==> config.mk <==
export PLATFORM = ihp-sg13g2
export DESIGN_NAME = ysyx_23060236_btb_ctrl
export DESIGN_NICKNAME = d
export VERILOG_FILES = /design/src/rtl/ysyx_23060236_btb_ctrl_pkg.sv /design/src/rtl/ysyx_23060236_btb_updq.sv /design/src/rtl/ysyx_23060236_btb_ctrl.sv
export SDC_FILE = /design/constraint.sdc
export NUM_CORES = 1
export LEC_CHECK = 0
export BUFFER_PORTS_ARGS = -buffer_cell sg13g2_buf_2
export CAP_MARGIN = 5
export CORE_ASPECT_RATIO = 1.4
export CORE_MARGIN = 25
export CORE_UTILIZATION = 60
export DETAILED_ROUTE_END_ITERATION = 12
export PLACE_DENSITY = 0.81
export SYNTH_ARGS = -nofsm -noshare
export SYNTH_HDL_FRONTEND = slang
export SYNTH_HIERARCHICAL = 1
export SYNTH_SLANG_ARGS = --single-unit
==> constraint.sdc <==
create_clock -name clock -period 3.8 [get_ports clock]
set_clock_uncertainty 0.15 [all_clocks]
set_input_delay 0.57 -clock clock [delete_from_list [all_inputs] [get_ports clock]]
set_output_delay 0.57 -clock clock [all_outputs]
set_load 0.05 [all_outputs]
==> src/rtl/ysyx_23060236_btb_ctrl_pkg.sv <==
`default_nettype none
// ============================================================================
// ysyx_23060236_btb_ctrl_pkg : shared widths and FSM encodings for BTB control
// Rev 1.0
// ============================================================================
package ysyx_23060236_btb_ctrl_pkg;

    localparam int DEF_ADDR_LEN = 32;
    localparam int DEF_QDEPTH   = 2;
    localparam int DEF_CNT_LEN  = 32;

    typedef enum logic [0:0] {
        ST_RUN   = 1'b0,
        ST_REDIR = 1'b1
    } btb_ctrl_state_e;

endpackage
`default_nettype wire

==> src/rtl/ysyx_23060236_btb_updq.sv <==
`default_nettype none
// ============================================================================
// ysyx_23060236_btb_updq : coalescing FIFO of pending BTB training writes
// Rev 1.0
// ============================================================================
module ysyx_23060236_btb_updq
    import ysyx_23060236_btb_ctrl_pkg::*;
#(
    parameter int ADDR_LEN = DEF_ADDR_LEN,
    parameter int QDEPTH   = DEF_QDEPTH
) (
    input  logic                clock,
    input  logic                reset,
    input  logic                upd_valid,
    input  logic [ADDR_LEN-1:0] upd_pc,
    input  logic [ADDR_LEN-1:0] upd_target,
    input  logic                pop,
    output logic [ADDR_LEN-1:0] head_pc,
    output logic [ADDR_LEN-1:0] head_target,
    output logic                full,
    output logic                empty
);

    localparam int PW = $clog2(QDEPTH);
    localparam int CW = PW + 1;

    logic [ADDR_LEN-1:0] pc_q  [QDEPTH];
    logic [ADDR_LEN-1:0] pc_d  [QDEPTH];
    logic [ADDR_LEN-1:0] tgt_q [QDEPTH];
    logic [ADDR_LEN-1:0] tgt_d [QDEPTH];
    logic [PW-1:0]       head_q, head_d;
    logic [PW-1:0]       tail_q, tail_d;
    logic [CW-1:0]       cnt_q, cnt_d;

    logic                w_hit;
    logic [PW-1:0]       w_hit_idx;
    logic                w_push;

    // A slot is live when its distance from head is below count. The head
    // being popped this cycle is excluded so a fresh target is never lost.
    always_comb begin
        w_hit     = 1'b0;
        w_hit_idx = '0;
        for (int i = QDEPTH - 1; i >= 0; i--) begin
            if ((CW'(PW'(i) - head_q) < cnt_q) && (pc_q[i] == upd_pc) &&
                !(pop && (PW'(i) == head_q))) begin
                w_hit     = 1'b1;
                w_hit_idx = PW'(i);
            end
        end
    end

    always_comb begin
        pc_d   = pc_q;
        tgt_d  = tgt_q;
        head_d = head_q;
        tail_d = tail_q;
        w_push = 1'b0;
        if (upd_valid) begin
            if (w_hit) begin
                tgt_d[w_hit_idx] = upd_target;
            end else begin
                pc_d[tail_q]  = upd_pc;
                tgt_d[tail_q] = upd_target;
                tail_d        = tail_q + PW'(1);
                w_push        = 1'b1;
            end
        end
        if (pop) begin
            head_d = head_q + PW'(1);
        end
        cnt_d = cnt_q + CW'(w_push) - CW'(pop);
    end

    always_ff @(posedge clock) begin
        if (reset) begin
            for (int i = 0; i < QDEPTH; i++) begin
                pc_q[i]  <= '0;
                tgt_q[i] <= '0;
            end
            head_q <= '0;
            tail_q <= '0;
            cnt_q  <= '0;
        end else begin
            pc_q   <= pc_d;
            tgt_q  <= tgt_d;
            head_q <= head_d;
            tail_q <= tail_d;
            cnt_q  <= cnt_d;
        end
    end

    assign head_pc     = pc_q[head_q];
    assign head_target = tgt_q[head_q];
    assign full        = (cnt_q == CW'(QDEPTH));
    assign empty       = (cnt_q == '0);

endmodule
`default_nettype wire

==> src/rtl/ysyx_23060236_btb_ctrl.sv <==
`default_nettype none
// ============================================================================
// ysyx_23060236_btb_ctrl : branch resolution, IFU redirect and BTB training
// Rev 1.0
// ============================================================================
module ysyx_23060236_btb_ctrl
    import ysyx_23060236_btb_ctrl_pkg::*;
#(
    parameter int ADDR_LEN = DEF_ADDR_LEN,
    parameter int QDEPTH   = DEF_QDEPTH,
    parameter int CNT_LEN  = DEF_CNT_LEN
) (
    input  logic                clock,
    input  logic                reset,
    input  logic                ex_valid,
    output logic                ex_ready,
    input  logic [ADDR_LEN-1:0] ex_pc,
    input  logic                ex_is_cf,
    input  logic                ex_taken,
    input  logic [ADDR_LEN-1:0] ex_target,
    input  logic [ADDR_LEN-1:0] pred_npc,
    output logic                redirect_valid,
    output logic [ADDR_LEN-1:0] redirect_pc,
    input  logic                redirect_ready,
    input  logic                wr_block,
    output logic                btb_wvalid,
    output logic [ADDR_LEN-1:0] btb_awaddr,
    output logic [ADDR_LEN-1:0] btb_wdata,
    output logic [CNT_LEN-1:0]  perf_miss,
    output logic [CNT_LEN-1:0]  perf_upd
);

    btb_ctrl_state_e     state_q, state_d;
    logic                redirect_valid_q, redirect_valid_d;
    logic [ADDR_LEN-1:0] redirect_pc_q, redirect_pc_d;
    logic [CNT_LEN-1:0]  perf_miss_q, perf_miss_d;
    logic [CNT_LEN-1:0]  perf_upd_q, perf_upd_d;

    logic                w_q_full;
    logic                w_q_empty;
    logic                w_accept;
    logic                w_miss;
    logic                w_need_upd;
    logic [ADDR_LEN-1:0] w_actual_npc;

    assign w_actual_npc = (ex_is_cf & ex_taken) ? ex_target : (ex_pc + ADDR_LEN'(4));
    assign ex_ready     = (state_q == ST_RUN) & ~w_q_full;
    assign w_accept     = ex_valid & ex_ready;
    assign w_miss       = w_accept & (w_actual_npc != pred_npc);
    // Not-taken mispredicts only redirect: the BTB has no way to invalidate.
    assign w_need_upd   = w_accept & ex_is_cf & ex_taken & (pred_npc != ex_target);
    assign btb_wvalid   = ~w_q_empty & ~wr_block;

    ysyx_23060236_btb_updq #(
        .ADDR_LEN (ADDR_LEN),
        .QDEPTH   (QDEPTH)
    ) u_updq (
        .clock       (clock),
        .reset       (reset),
        .upd_valid   (w_need_upd),
        .upd_pc      (ex_pc),
        .upd_target  (ex_target),
        .pop         (btb_wvalid),
        .head_pc     (btb_awaddr),
        .head_target (btb_wdata),
        .full        (w_q_full),
        .empty       (w_q_empty)
    );

    always_comb begin
        state_d          = state_q;
        redirect_valid_d = redirect_valid_q;
        redirect_pc_d    = redirect_pc_q;
        case (state_q)
            ST_RUN: begin
                if (w_miss) begin
                    state_d          = ST_REDIR;
                    redirect_valid_d = 1'b1;
                    redirect_pc_d    = w_actual_npc;
                end
            end
            ST_REDIR: begin
                if (redirect_ready) begin
                    state_d          = ST_RUN;
                    redirect_valid_d = 1'b0;
                end
            end
            default: begin
                state_d          = ST_RUN;
                redirect_valid_d = 1'b0;
            end
        endcase

        perf_miss_d = (w_miss && !(&perf_miss_q)) ? perf_miss_q + CNT_LEN'(1) : perf_miss_q;
        perf_upd_d  = (btb_wvalid && !(&perf_upd_q)) ? perf_upd_q + CNT_LEN'(1) : perf_upd_q;
    end

    always_ff @(posedge clock) begin
        if (reset) begin
            state_q          <= ST_RUN;
            redirect_valid_q <= 1'b0;
            redirect_pc_q    <= '0;
            perf_miss_q      <= '0;
            perf_upd_q       <= '0;
        end else begin
            state_q          <= state_d;
            redirect_valid_q <= redirect_valid_d;
            redirect_pc_q    <= redirect_pc_d;
            perf_miss_q      <= perf_miss_d;
            perf_upd_q       <= perf_upd_d;
        end
    end

    assign redirect_valid = redirect_valid_q;
    assign redirect_pc    = redirect_pc_q;
    assign perf_miss      = perf_miss_q;
    assign perf_upd       = perf_upd_q;

endmodule
`default_nettype wire

# ---- Yosys cells after proc, flatten, opt, wreduce, memory -nomap -nowiden
# Cells that the tools add are included.
dict set report totals {
  register_bits 230
  word_cells 98
}
dict set report classes {
  addsub 9
  bitwise_logic 17
  eq_ne 7
  reduce_logical 20
  n_mux 26
  magnitude_cmp 7
}
# operator n
set ops {}
lappend ops {{32-bit two-way mux} 9}
lappend ops {{64-bit bitwise mux} 3}
lappend ops {{32-bit by 1-bit adder with 32-bit output, second input constant} 2}
lappend ops {{32-bit demux with 1-bit select} 2}
lappend ops {{32-bit == test} 2}
lappend ops {{64-bit two-way mux} 1}
lappend ops {{32-bit inequality test} 2}
lappend ops {{32-bit AND reduction} 2}
lappend ops {{32-bit by 3-bit adder with 32-bit output, second input constant} 1}
lappend ops {{1-bit logical AND} 10}
lappend ops {{1-bit two-way mux} 9}
lappend ops {{1-bit AND} 8}
lappend ops {{2-bit >= comparator, second input constant} 3}
lappend ops {{1-bit inverter} 6}
lappend ops {{1-bit inverter with 2-bit output} 3}
lappend ops {{2-bit AND reduction} 3}
lappend ops {{1-bit zero test} 4}
lappend ops {{2-bit by 1-bit < comparator with 1-bit output, second input constant} 2}
lappend ops {{2-bit < comparator} 2}
lappend ops {{2-bit inequality test, second input constant} 2}
lappend ops {{1-bit one-hot mux with 2 select lines} 2}
lappend ops {{1-bit by 1-bit subtractor with 2-bit output, first input constant} 2}
lappend ops {{1-bit adder, second input constant} 2}
lappend ops {{2-bit by 1-bit adder with 2-bit output} 1}
lappend ops {{3 further kinds} 3}

# ---- Longest topological paths before layout
# Gate-level depths: netlist (run 1).
dict set report depth {
  ltp_word 15
  depth_mapped 16
  mapped_depth_nobuf 10
}

# ---- Modules after synthesis
# Netlist (run 1), hierarchy kept.
# mod area_per_inst_um2 n_inst cells_per_inst seq_area_each_um2
set modules_own_cells {}
lappend modules_own_cells {ysyx_23060236_btb_ctrl 14259.1 1 986 4800.9}
lappend modules_own_cells {ysyx_23060236_btb_updq 14087.0 1 693 6466.5}

# ---- Least setup slack after synthesis (run 1)
# No wires, ideal clock.
dict set report synth_path {
  path_kind {input -> register}
  from {input ex_pc[11]}
  to {register perf_miss_q[18], in the netlist perf_miss[18]}
  path_stages 14
  setup_slack_ns 1.174
  setup_ns 0.122
  arrival_time_ns 2.354
  path_buffers 5
  required_ns 3.528
  cell_sequence {buf_4 > nand4_1 > buf_2 > nor4_1 > and3_1 > buf_4 > mux2_1 > a221oi_1 > nor3_2 > and4_1 > buf_8 > buf_16 > nor4_1 > mux2_1}
}
dict set report synth_between {
  elab_chain_cells 5
}
# element line
set synth_rtl {}
lappend synth_rtl {{start: declaration} ysyx_23060236_btb_ctrl.sv:17} ;# input logic [ADDR_LEN-1:0] ex_pc,
lappend synth_rtl {{32-bit by 3-bit adder with 32-bit output} ysyx_23060236_btb_ctrl.sv:46} ;# assign w_actual_npc = (ex_is_cf & ex_taken) ? ex_target : (ex_pc + ADDR_LEN'(4));
lappend synth_rtl {{32-bit two-way mux} ysyx_23060236_btb_ctrl.sv:46}
lappend synth_rtl {{32-bit inequality test} ysyx_23060236_btb_ctrl.sv:49} ;# assign w_miss = w_accept & (w_actual_npc != pred_npc);
lappend synth_rtl {{1-bit AND} ysyx_23060236_btb_ctrl.sv:49}
lappend synth_rtl {{1-bit logical AND} ysyx_23060236_btb_ctrl.sv:94} ;# perf_miss_d = (w_miss && !(&perf_miss_q)) ? perf_miss_q + CNT_LEN'(1) : perf_miss_q;
lappend synth_rtl {{end signal: assignment} ysyx_23060236_btb_ctrl.sv:109} ;# perf_miss_q <= perf_miss_d;
lappend synth_rtl {{end: declaration} ysyx_23060236_btb_ctrl.sv:36} ;# logic [CNT_LEN-1:0] perf_miss_q, perf_miss_d;
# No other way between the ends.
# A chain may end at the register's enable or synchronous reset.

# ---- Worst setup path after layout (run 1)
dict set report layout_path {
  from {input ex_pc[3]}
  to {register redirect_pc_q[30], in the netlist redirect_pc[30]}
}
dict set report layout_between {
  elab_chain_cells 5
}
# element line
set layout_rtl {}
lappend layout_rtl {{32-bit by 3-bit adder with 32-bit output *} ysyx_23060236_btb_ctrl.sv:46}
lappend layout_rtl {{32-bit two-way mux *} ysyx_23060236_btb_ctrl.sv:46}
lappend layout_rtl {{32-bit inequality test} ysyx_23060236_btb_ctrl.sv:49}
lappend layout_rtl {{1-bit AND} ysyx_23060236_btb_ctrl.sv:49}
lappend layout_rtl {{2-bit AND reduction (no line)} --}
lappend layout_rtl {{end signal: assignment} ysyx_23060236_btb_ctrl.sv:108} ;# redirect_pc_q <= redirect_pc_d;
lappend layout_rtl {{end: declaration} ysyx_23060236_btb_ctrl.sv:35} ;# logic [ADDR_LEN-1:0] redirect_pc_q, redirect_pc_d;
# Mark *: on every way between the ends. The rest lies on a longest branch, timed or not.

==> impl_metrics.env, run 1 <==
export IMPL_status="finished, final reports clean"
export IMPL_ys_types=39
export IMPL_core_area_mm2=0.0463
export IMPL_ir_drop_uv=5710
export IMPL_pin_count=266
export IMPL_dp_slack_ns=0.491
export IMPL_ant_nets=0
export IMPL_hold_class="reg -> reg"
export IMPL_finalSetupViolCount=0
export IMPL_p_comb_frac=0.176
export IMPL_synthTopCellsByCount="dfrbpq_1 (230), mux2_1 (201), nor2_1 (120), nor2b_1 (117), xnor2_1 (113)"
export IMPL_dieHeight_um=307
export IMPL_critPathKind="in -> reg"
export IMPL_htree_levels=3
export IMPL_synth_top_area_cell="dfrbpq_1"
export IMPL_placed_area_mm2=0.0316
export IMPL_viasPerCell=6.28
export IMPL_finalHoldViolCount=0
export IMPL_worstMarginPinSlew_ns=0.534
export IMPL_drc=0
export IMPL_cts_buffers_inserted=38
export IMPL_clock_latency_ns=0.30
export IMPL_drtIter0Drc=1101
export IMPL_synth_area_leaders="dfrbpq_1 (40%), mux2_1 (13%), xnor2_1 (5.8%)"
export IMPL_synth_top_area_frac=0.397
export IMPL_synthCells=1679
export IMPL_nets=2329
export IMPL_diodes=0
export IMPL_r2r_end="u_updq/pc_q[1]$_SDFFE_PP0P_"
export IMPL_track_usage=0.129
export IMPL_syn2layout_area_growth_pct=17.4
export IMPL_antenna_found_initial=0
export IMPL_clockBufferDepth=3
export IMPL_fanout_violations=0
export IMPL_whs_ns=0.150
export IMPL_root_buffer="buf_8"
export IMPL_hold_start="redirect_pc[1]$_SDFFE_PP0P_"
export IMPL_fin_ws_ns=0.698
export IMPL_fmax_mhz=322
export IMPL_drtPass1Iterations=5
export IMPL_synth_ff_type="dfrbpq_1"
export IMPL_p_clk_frac=0.311
export IMPL_cts_tree="built"
export IMPL_die_x_um=234
export IMPL_p_int_uw=5330
export IMPL_grt_pass1_vias=13700
export IMPL_gp_congestion=0.577
export IMPL_num_rows=67
export IMPL_finalSetupTns_ns=0
export IMPL_clk_pin_slew_worst_paths_ns=0.02
export IMPL_p_per_area_mw_per_mm2=206
export IMPL_p_leak_uw=1.01
export IMPL_wl_per_cell_um=32.1
export IMPL_crit_fanout=8
export IMPL_worstSetupStartpointType="input port"
export IMPL_grt_start_max_net_pins=9
export IMPL_grt_pass1_wl_um=104000
export IMPL_ff2ff_path_depth=9
export IMPL_synthesis_area_mm2=0.0283
export IMPL_yosysMostFrequentCell="dfrbpq_1"
export IMPL_ys_ff_latch=230
export IMPL_min_period_ns=3.10
export IMPL_drive_above_1_share=0.178
export IMPL_portBuffers=265
export IMPL_synth_warnings=4
export IMPL_dp_hpwl_um=58500
export IMPL_cts_setup_buffers=0
export IMPL_design_power_total_uw=6860
export IMPL_arrival_ns=3.11
export IMPL_endpoint_kind="flip-flop"
export IMPL_vias=14000
export IMPL_switching_share=0.223
export IMPL_cts_resized=0
export IMPL_slew_headroom=0.787
export IMPL_whs_path_depth=2
export IMPL_seq_area_frac_synth=0.397
export IMPL_design_area_mm2=0.0333
export IMPL_p_sw_uw=1530
export IMPL_dieArea_mm2=0.0718
export IMPL_totalWireLength_um=71500
export IMPL_critPathRequiredTime_ns=3.81
export IMPL_syn_avg_cell_area_um2=16.9
export IMPL_rsz0062_at_grt="no"
export IMPL_cts_hold_buf=0
export IMPL_hold_path_endpoint="redirect_pc[1]$_SDFFE_PP0P_"
export IMPL_timing_final_crit_share=0.816
export IMPL_cts_sinks=230
export IMPL_initial_core_util=0.612
export IMPL_p_seq_frac=0.513
export IMPL_slew_viol_final=0
export IMPL_taps=0
export IMPL_reg2reg_from="u_updq/cnt_q[0]$_SDFF_PP0_"
export IMPL_grt_overflow=0
export IMPL_cap_violations=0
export IMPL_rrSetupSlack_ns=0.84
stage by stage:
stage               utilization  std cells
finish                    0.718       2228
global route              0.718       2228
CTS                       0.718       2228
detailed placement        0.682       2186
global placement          0.682       2186
floorplan                     -       1907
worst max path at each step:
stage                     slack, ns  depth (start not counted)  startpoint                      endpoint
final                          0.70                         13    ex_pc[3]  redirect_pc[30]$_SDFFE_PP0P_
after global routing           0.53                         13   ex_pc[14]  redirect_pc[28]$_SDFFE_PP0P_
after CTS                      0.81                         13   ex_pc[14]  redirect_pc[30]$_SDFFE_PP0P_
after detailed placement       0.49                         13   ex_pc[14]  redirect_pc[30]$_SDFFE_PP0P_
after global placement         0.57                         14   ex_pc[14]   redirect_pc[1]$_SDFFE_PP0P_
after floorplan                1.17                         14   ex_pc[11]    perf_miss[18]$_SDFFE_PP0P_
final cells by class:
cell class	instances	area, um^2
Multi-Input combinational cell	1266	14900
Fill cell	2137	13000
Sequential cell	230	11300
Timing Repair Buffer	424	3570
Tie cell	230	1670
Clock buffer	41	1660
Inverter	36	198
Clock inverter	1	7.26
power by group through the flow:
stage | Sequential, uW | Combinational [uW] | Clock (uW)
4_1_cts | 3520 | 1200 | 2130
2_1_floorplan | 3620 | 795 | 0
3_5_place_dp | 3540 | 1190 | 0
3_3_place_gp | 3540 | 1180 | 0
6_report | 3520 | 1210 | 2130
5_1_grt | 3530 | 1280 | 2230
routing by layer:
layer   GRT usage  wire length, um
Metal3      0.181            29000
Metal2      0.326            35700
Metal5          0              105
Metal4     0.0260             6700
placed cells by master, fill, tap and decap left out, types with 54 or more instances in the layout:
cell type	instances
nand3_1	60
buf_2	269
and2_1	92
xor2_1	58
nand4_1	65
nor2b_1	117
buf_1	155
dfrbpq_1	230
tiehi	230
xnor2_1	113
nor2_1	120
mux2_1	201
o21ai_1	54
cell families (layout without fill, tap and decap cells):
logic type,Yosys count,after routing,share of synthesized area
AO/OA/AOI/OAI,161,161,0.0627
flip-flops,230,230,0.397
buffers and inverters,181,502,0.0762
other,2,230,0.000512
multiplexers,203,203,0.130
AND/OR/NAND/NOR,731,731,0.246
XOR/XNOR,171,171,0.0876
state kept, by name, indices dropped and copies added (netlist names):
signal          flops
redirect_pc        32
u_updq/tgt_q       64
perf_miss          32
u_updq/pc_q        64
u_updq/head_q       1
u_updq/cnt_q        2
perf_upd           32
u_updq/tail_q       1
redirect_valid      1
state_q             1
critical path, cell delays in order:
cell and delay, ns:
buf_2 0.11, nand3_1 0.33, nor4_2 0.45, and3_1 0.30, mux2_1 0.19, a221oi_1 0.18, nor3_2 0.08, nand4_1 0.09
buf_1 0.20, buf_1 0.19, buf_1 0.18, nand3_1 0.13, a21oi_1 0.11
Power figures use the tool's default switching activity.
==> run 2, diff against run 1 <==
Settings changed: CORE_UTILIZATION 60 to 59, PLACE_DENSITY 0.81 to 0.79.
Clock period 3.8 ns to 2.95 ns, I/O delays scaled along.
==> run 2 against run 1 <==
Die area up 1.4%. Sequential share of layout area shrank 0.32 points. Sequential cell count stayed put. Global-route usage fell by 0.22 points. Largest cell class unchanged. Highest routed layer unchanged.
==> impl_metrics.env, run 2 (same netlist as run 1, synthesis figures left out) <==
export IMPL_fmax_mhz=372
export IMPL_whs_ns=0.157
export IMPL_num_rows=68
export IMPL_cts_buffers_inserted=38
export IMPL_p_clk_frac=0.311
export IMPL_vias=13900
export IMPL_nets=2354
export IMPL_drive_above_1_share=0.182
export IMPL_fanout_violations=0
export IMPL_finalHoldViolCount=0
export IMPL_ant_nets=0
export IMPL_use_metal3=0.180
export IMPL_endpoint_kind="flip-flop"
export IMPL_finalSetupViolCount=0
export IMPL_slew_viol_final=0
export IMPL_critPathRequiredTime_ns=2.97
export IMPL_placed_area_mm2=0.0319
export IMPL_drc=0
export IMPL_crit_family="simple AND/OR/NAND/NOR gates"
export IMPL_grt_pass1_vias=13500
export IMPL_whs_path_depth=1
export IMPL_drtIter0Drc=991
export IMPL_r2r_end="u_updq/tgt_q[1]$_SDFFE_PP0P_"
export IMPL_crit_fanout=7
export IMPL_diodes=0
export IMPL_initial_core_util=0.597
export IMPL_slew_headroom=0.809
export IMPL_die_x_um=235
export IMPL_arrival_ns=2.71
export IMPL_grt_overflow=0
export IMPL_worstMarginPinSlew_ns=0.478
export IMPL_p_per_area_mw_per_mm2=264
export IMPL_hold_class="reg -> reg"
export IMPL_grt_start_max_net_pins=9
export IMPL_pin_count=266
export IMPL_ir_drop_uv=4610
export IMPL_min_period_ns=2.69
export IMPL_status="finished, final reports clean"
export IMPL_rrSetupSlack_ns=0.37
export IMPL_gp_congestion=0.581
export IMPL_dieHeight_um=309
export IMPL_p_int_uw=6880
export IMPL_metal4_usage=0.0248
export IMPL_root_buffer="buf_8"
export IMPL_p_comb_frac=0.179
export IMPL_antenna_found_initial=0
export IMPL_final_cell_mix="buf_2 (274), dfrbpq_1 (230), tiehi (230), mux2_1 (201), buf_1 (166)"
export IMPL_track_usage=0.126
export IMPL_clockBufferDepth=3
export IMPL_hold_path_endpoint="redirect_valid$_SDFFE_PP0P_"
export IMPL_grt_pass1_wl_um=103000
export IMPL_critPathKind="in -> reg"
export IMPL_design_area_mm2=0.0336
export IMPL_final_common_cell="buf_2"
export IMPL_slowest_stage="nor4_2"
export IMPL_cts_tree="built"
export IMPL_worstSetupStartpointType="input port"
export IMPL_core_area_mm2=0.0475
export IMPL_p_leak_uw=1.06
export IMPL_worstPathCellList="buf_2 > nand4_1 > buf_1 > nor4_2 > nand4_1 > a22oi_1 > nand4_1 > a221oi_1 > buf_2 > and4_1 > buf_1 > buf_1 > nor4_1 > a21o_1"
export IMPL_cts_resized=0
export IMPL_cts_sinks=230
export IMPL_drtPass1Iterations=4
export IMPL_use_metal2=0.318
export IMPL_grt_busiest_layer="Metal2"
export IMPL_top_regs="u_updq/pc_q x64, u_updq/tgt_q x64"
export IMPL_viasPerCell=6.17
export IMPL_totalWireLength_um=71100
export IMPL_switching_share=0.223
export IMPL_path_buf_inv=5
export IMPL_cap_violations=0
export IMPL_reg2reg_from="u_updq/cnt_q[0]$_SDFF_PP0_"
export IMPL_taps=0
export IMPL_syn2layout_area_growth_pct=18.5
export IMPL_ff2ff_path_depth=10
export IMPL_portBuffers=265
export IMPL_rsz0062_at_grt="no"
export IMPL_p_sw_uw=1980
export IMPL_final_util=0.707
export IMPL_p_seq_frac=0.511
export IMPL_timing_final_crit_share=0.912
export IMPL_clk_pin_slew_worst_paths_ns=0.02
export IMPL_hold_start="state_q$_SDFF_PP0_"
export IMPL_dp_hpwl_um=59000
export IMPL_clock_latency_ns=0.31
export IMPL_wl_per_cell_um=31.6
export IMPL_slowest_delay_ns=0.26
export IMPL_dieArea_mm2=0.0728
export IMPL_htree_levels=3
run 2: worst max-delay path by stage:
stage                                    to  depth (start not counted)       from  slack, ns
2_1_floorplan    perf_miss[18]$_SDFFE_PP0P_                         14  ex_pc[11]       0.45
3_3_place_gp   redirect_pc[26]$_SDFFE_PP0P_                         13  ex_pc[19]     -0.008
3_5_place_dp   redirect_pc[26]$_SDFFE_PP0P_                         13  ex_pc[19]      -0.14
4_1_cts        redirect_pc[26]$_SDFFE_PP0P_                         13  ex_pc[19]       0.17
5_1_grt        redirect_pc[26]$_SDFFE_PP0P_                         14  ex_pc[19]       0.09
6_report       redirect_pc[26]$_SDFFE_PP0P_                         14  ex_pc[19]       0.26
run 2: metal layers:
metal   wire length (um)  part of all wire  vias up
Metal1                 -                 -     6865
Metal2             35400              0.50     6397
Metal3             29300              0.41      639
Metal4              6450             0.091        6
Metal5                 9           0.00013        -
run 2: area by class of cell:
cell class	instances	area, um^2
clock buffers	41	1660
clock inverters	1	7.26
fillers	2260	13900
repair buffers	449	3880
multi-input cells	1266	14900
tie cells	230	1670
inverters	36	198
flip-flops and latches	230	11300
run 2: through the flow:
step	total power (uW)	cells	setup slack (ns)	TNS, ns
after floorplan	5680	1907	0.452	0
after detailed placement	6130	2210	-0.138	-3.59
final	8870	2253	0.260	0
after global routing	9110	2253	0.0888	0
after global placement	6100	2210	-0.00843	-0.0168
after CTS	8870	2252	0.170	0
run 2: what timing repair did:
action / 4_1_cts / 5_1_grt
endpoints found under the setup margin: 0 / 3
setup buffers: 0 / 1
hold buffers: 0 / 0
run 2: power by group through the flow:
stage          combinational [uW]  clock, uW  sequential, uW
2_1_floorplan                1020          0            4660
3_3_place_gp                 1550          0            4560
6_report                     1580       2750            4530
5_1_grt                      1690       2880            4540
4_1_cts                      1570       2770            4530
3_5_place_dp                 1560          0            4560
run 2: worst register-to-register path: stages, from the launching register on:
cell      delay [ns]
dfrbpq_1        0.25
nor2b_1         0.12
nor2_1          0.17
nand2_1         0.24
nor3_1          0.44
inv_1           0.15
a221oi_1        0.25
buf_1           0.25
buf_1           0.24
nand2b_1        0.13
a21oi_2         0.06
==> run 3, diff against run 2 <==
Settings changed: CORE_UTILIZATION 59 to 58, PLACE_DENSITY 0.79 to 0.78.
==> run 3 against run 2 <==
Maximum frequency is 1.7% lower. Worst setup slack got worse by 0.046 ns. Largest power group unchanged. Critical path depth unchanged. Final cell count increased by 0.44%. Highest routed layer unchanged. Critical path type unchanged.
==> impl_metrics.env, run 3 (same netlist as run 1, synthesis figures left out) <==
export IMPL_gp_congestion=0.592
export IMPL_cap_violations=0
export IMPL_clock_latency_ns=0.30
export IMPL_rsz0062_at_grt="no"
export IMPL_root_buffer="buf_8"
export IMPL_slew_headroom=0.796
export IMPL_pin_count=266
export IMPL_worstSetupStartpointType="input port"
export IMPL_top_regs="u_updq/pc_q x64, u_updq/tgt_q x64"
export IMPL_slew_viol_final=0
export IMPL_vias=13900
export IMPL_die_x_um=237
export IMPL_diodes=0
export IMPL_cts_tree="built"
export IMPL_final_common_cell="buf_2"
export IMPL_finalSetupViolCount=0
export IMPL_hold_class="reg -> reg"
export IMPL_endpoint_kind="flip-flop"
export IMPL_critPathKind="in -> reg"
export IMPL_arrival_ns=2.76
export IMPL_status="finished, final reports clean"
export IMPL_portBuffers=265
export IMPL_metal4_length_um=5740
export IMPL_design_power_total_uw=8870
export IMPL_drive_above_1_share=0.185
export IMPL_cts_sinks=230
export IMPL_dieArea_mm2=0.0738
export IMPL_initial_core_util=0.592
export IMPL_num_rows=68
export IMPL_fanout_violations=0
export IMPL_drtPass1Iterations=5
export IMPL_track_usage=0.124
export IMPL_ant_nets=0
export IMPL_min_period_ns=2.74
export IMPL_grt_start_max_net_pins=9
export IMPL_timing_final_crit_share=0.927
export IMPL_finalHoldViolCount=0
export IMPL_cts_resized=0
export IMPL_taps=0
export IMPL_crit_fanout=8
export IMPL_ir_drop_uv=8910
export IMPL_fin_ws_ns=0.214
export IMPL_syn2layout_area_growth_pct=18.8
export IMPL_clk_pin_slew_worst_paths_ns=0.02
export IMPL_drtIter0Drc=1026
export IMPL_core_area_mm2=0.0479
export IMPL_critPathRequiredTime_ns=2.98
export IMPL_cts_hold_buf=0
export IMPL_metal3WireLength_um=29400
export IMPL_clockBufferDepth=3
export IMPL_p_per_area_mw_per_mm2=264
export IMPL_htree_levels=3
export IMPL_cts_setup_buffers=0
export IMPL_wl_per_cell_um=31.5
export IMPL_cts_buffers_inserted=38
export IMPL_antenna_found_initial=0
export IMPL_totalWireLength_um=71200
export IMPL_drc=0
export IMPL_final_util=0.703
export IMPL_wl_metal2_um=36000
export IMPL_grt_pass1_wl_um=103000
export IMPL_top_layer="Metal5"
export IMPL_grt_overflow=0
export IMPL_nets=2364
export IMPL_p_leak_uw=1.09
export IMPL_fmax_mhz=365
export IMPL_dp_slack_ns=-0.0943
export IMPL_dp_hpwl_um=58700
export IMPL_grt_pass1_vias=13700
export IMPL_viasPerCell=6.14
export IMPL_worstMarginPinSlew_ns=0.511
export IMPL_dieHeight_um=312
export IMPL_final_cell_mix="buf_2 (283), dfrbpq_1 (230), tiehi (230), mux2_1 (201), buf_1 (168)"
[run 3: changes by cell type in the layout (fill, tap and decap cells not counted)]
cell / before / now
buf_2: 274 / 283
buf_1: 166 / 168
buf_8: 16 / 15
[run 3: path summary, 6_finish.rpt]
path,startpoint,slack [ns],endpoint,cells past startpoint
worst min-delay path,redirect_pc[30]$_SDFFE_PP0P_,0.15,redirect_pc[30]$_SDFFE_PP0P_,2
worst max-delay path,ex_pc[12],0.21,perf_miss[24]$_SDFFE_PP0P_,14
worst min register to register,redirect_pc[30]$_SDFFE_PP0P_,0.15,redirect_pc[30]$_SDFFE_PP0P_,2
worst max register to register,u_updq/cnt_q[0]$_SDFF_PP0_,0.38,u_updq/tgt_q[22]$_SDFFE_PP0P_,14
[run 3: per-layer routing]
layer | global-route usage | vias to the layer above
Metal3 | 0.179 | 554
Metal2 | 0.314 | 6439
Metal1 | - | 6884
Metal5 | 0 | -
Metal4 | 0.0158 | 7
[run 3: through the flow]
stage                     std cells  hold slack [ns]  setup TNS (ns)  instance area [um^2]
final                          2263            0.150               0                 33700
after global routing           2263            0.142               0                 33700
after global placement         2221            0.138          -0.237                 32000
after detailed placement       2221            0.143          -0.614                 32000
after floorplan                1907            0.129               0                 30000
after CTS                      2263            0.141               0                 33700
[run 3: cell type report]
type	count	area, um^2
inverter	36	198
timing repair buffer	459	3960
clock buffer	41	1660
tie	230	1670
multi-input combinational	1266	14900
fill	2263	14200
sequential	230	11300
clock inverter	1	7.26
[run 3: critical path: stages]
cell and delay (ns):
buf_2 0.06, nand4_1 0.15, buf_1 0.18, nor4_1 0.30, buf_1 0.16, nand2_2 0.07
a22oi_1 0.09, nand4_1 0.14, a221oi_1 0.31, and4_1 0.36, buf_8 0.14, buf_1 0.16
or3_1 0.13, a21oi_1 0.06
[run 3: report_power, final]
part           switching [uW]  internal [uW]
Sequential               93.3           4440
Combinational             929            636
Clock                     973           1800
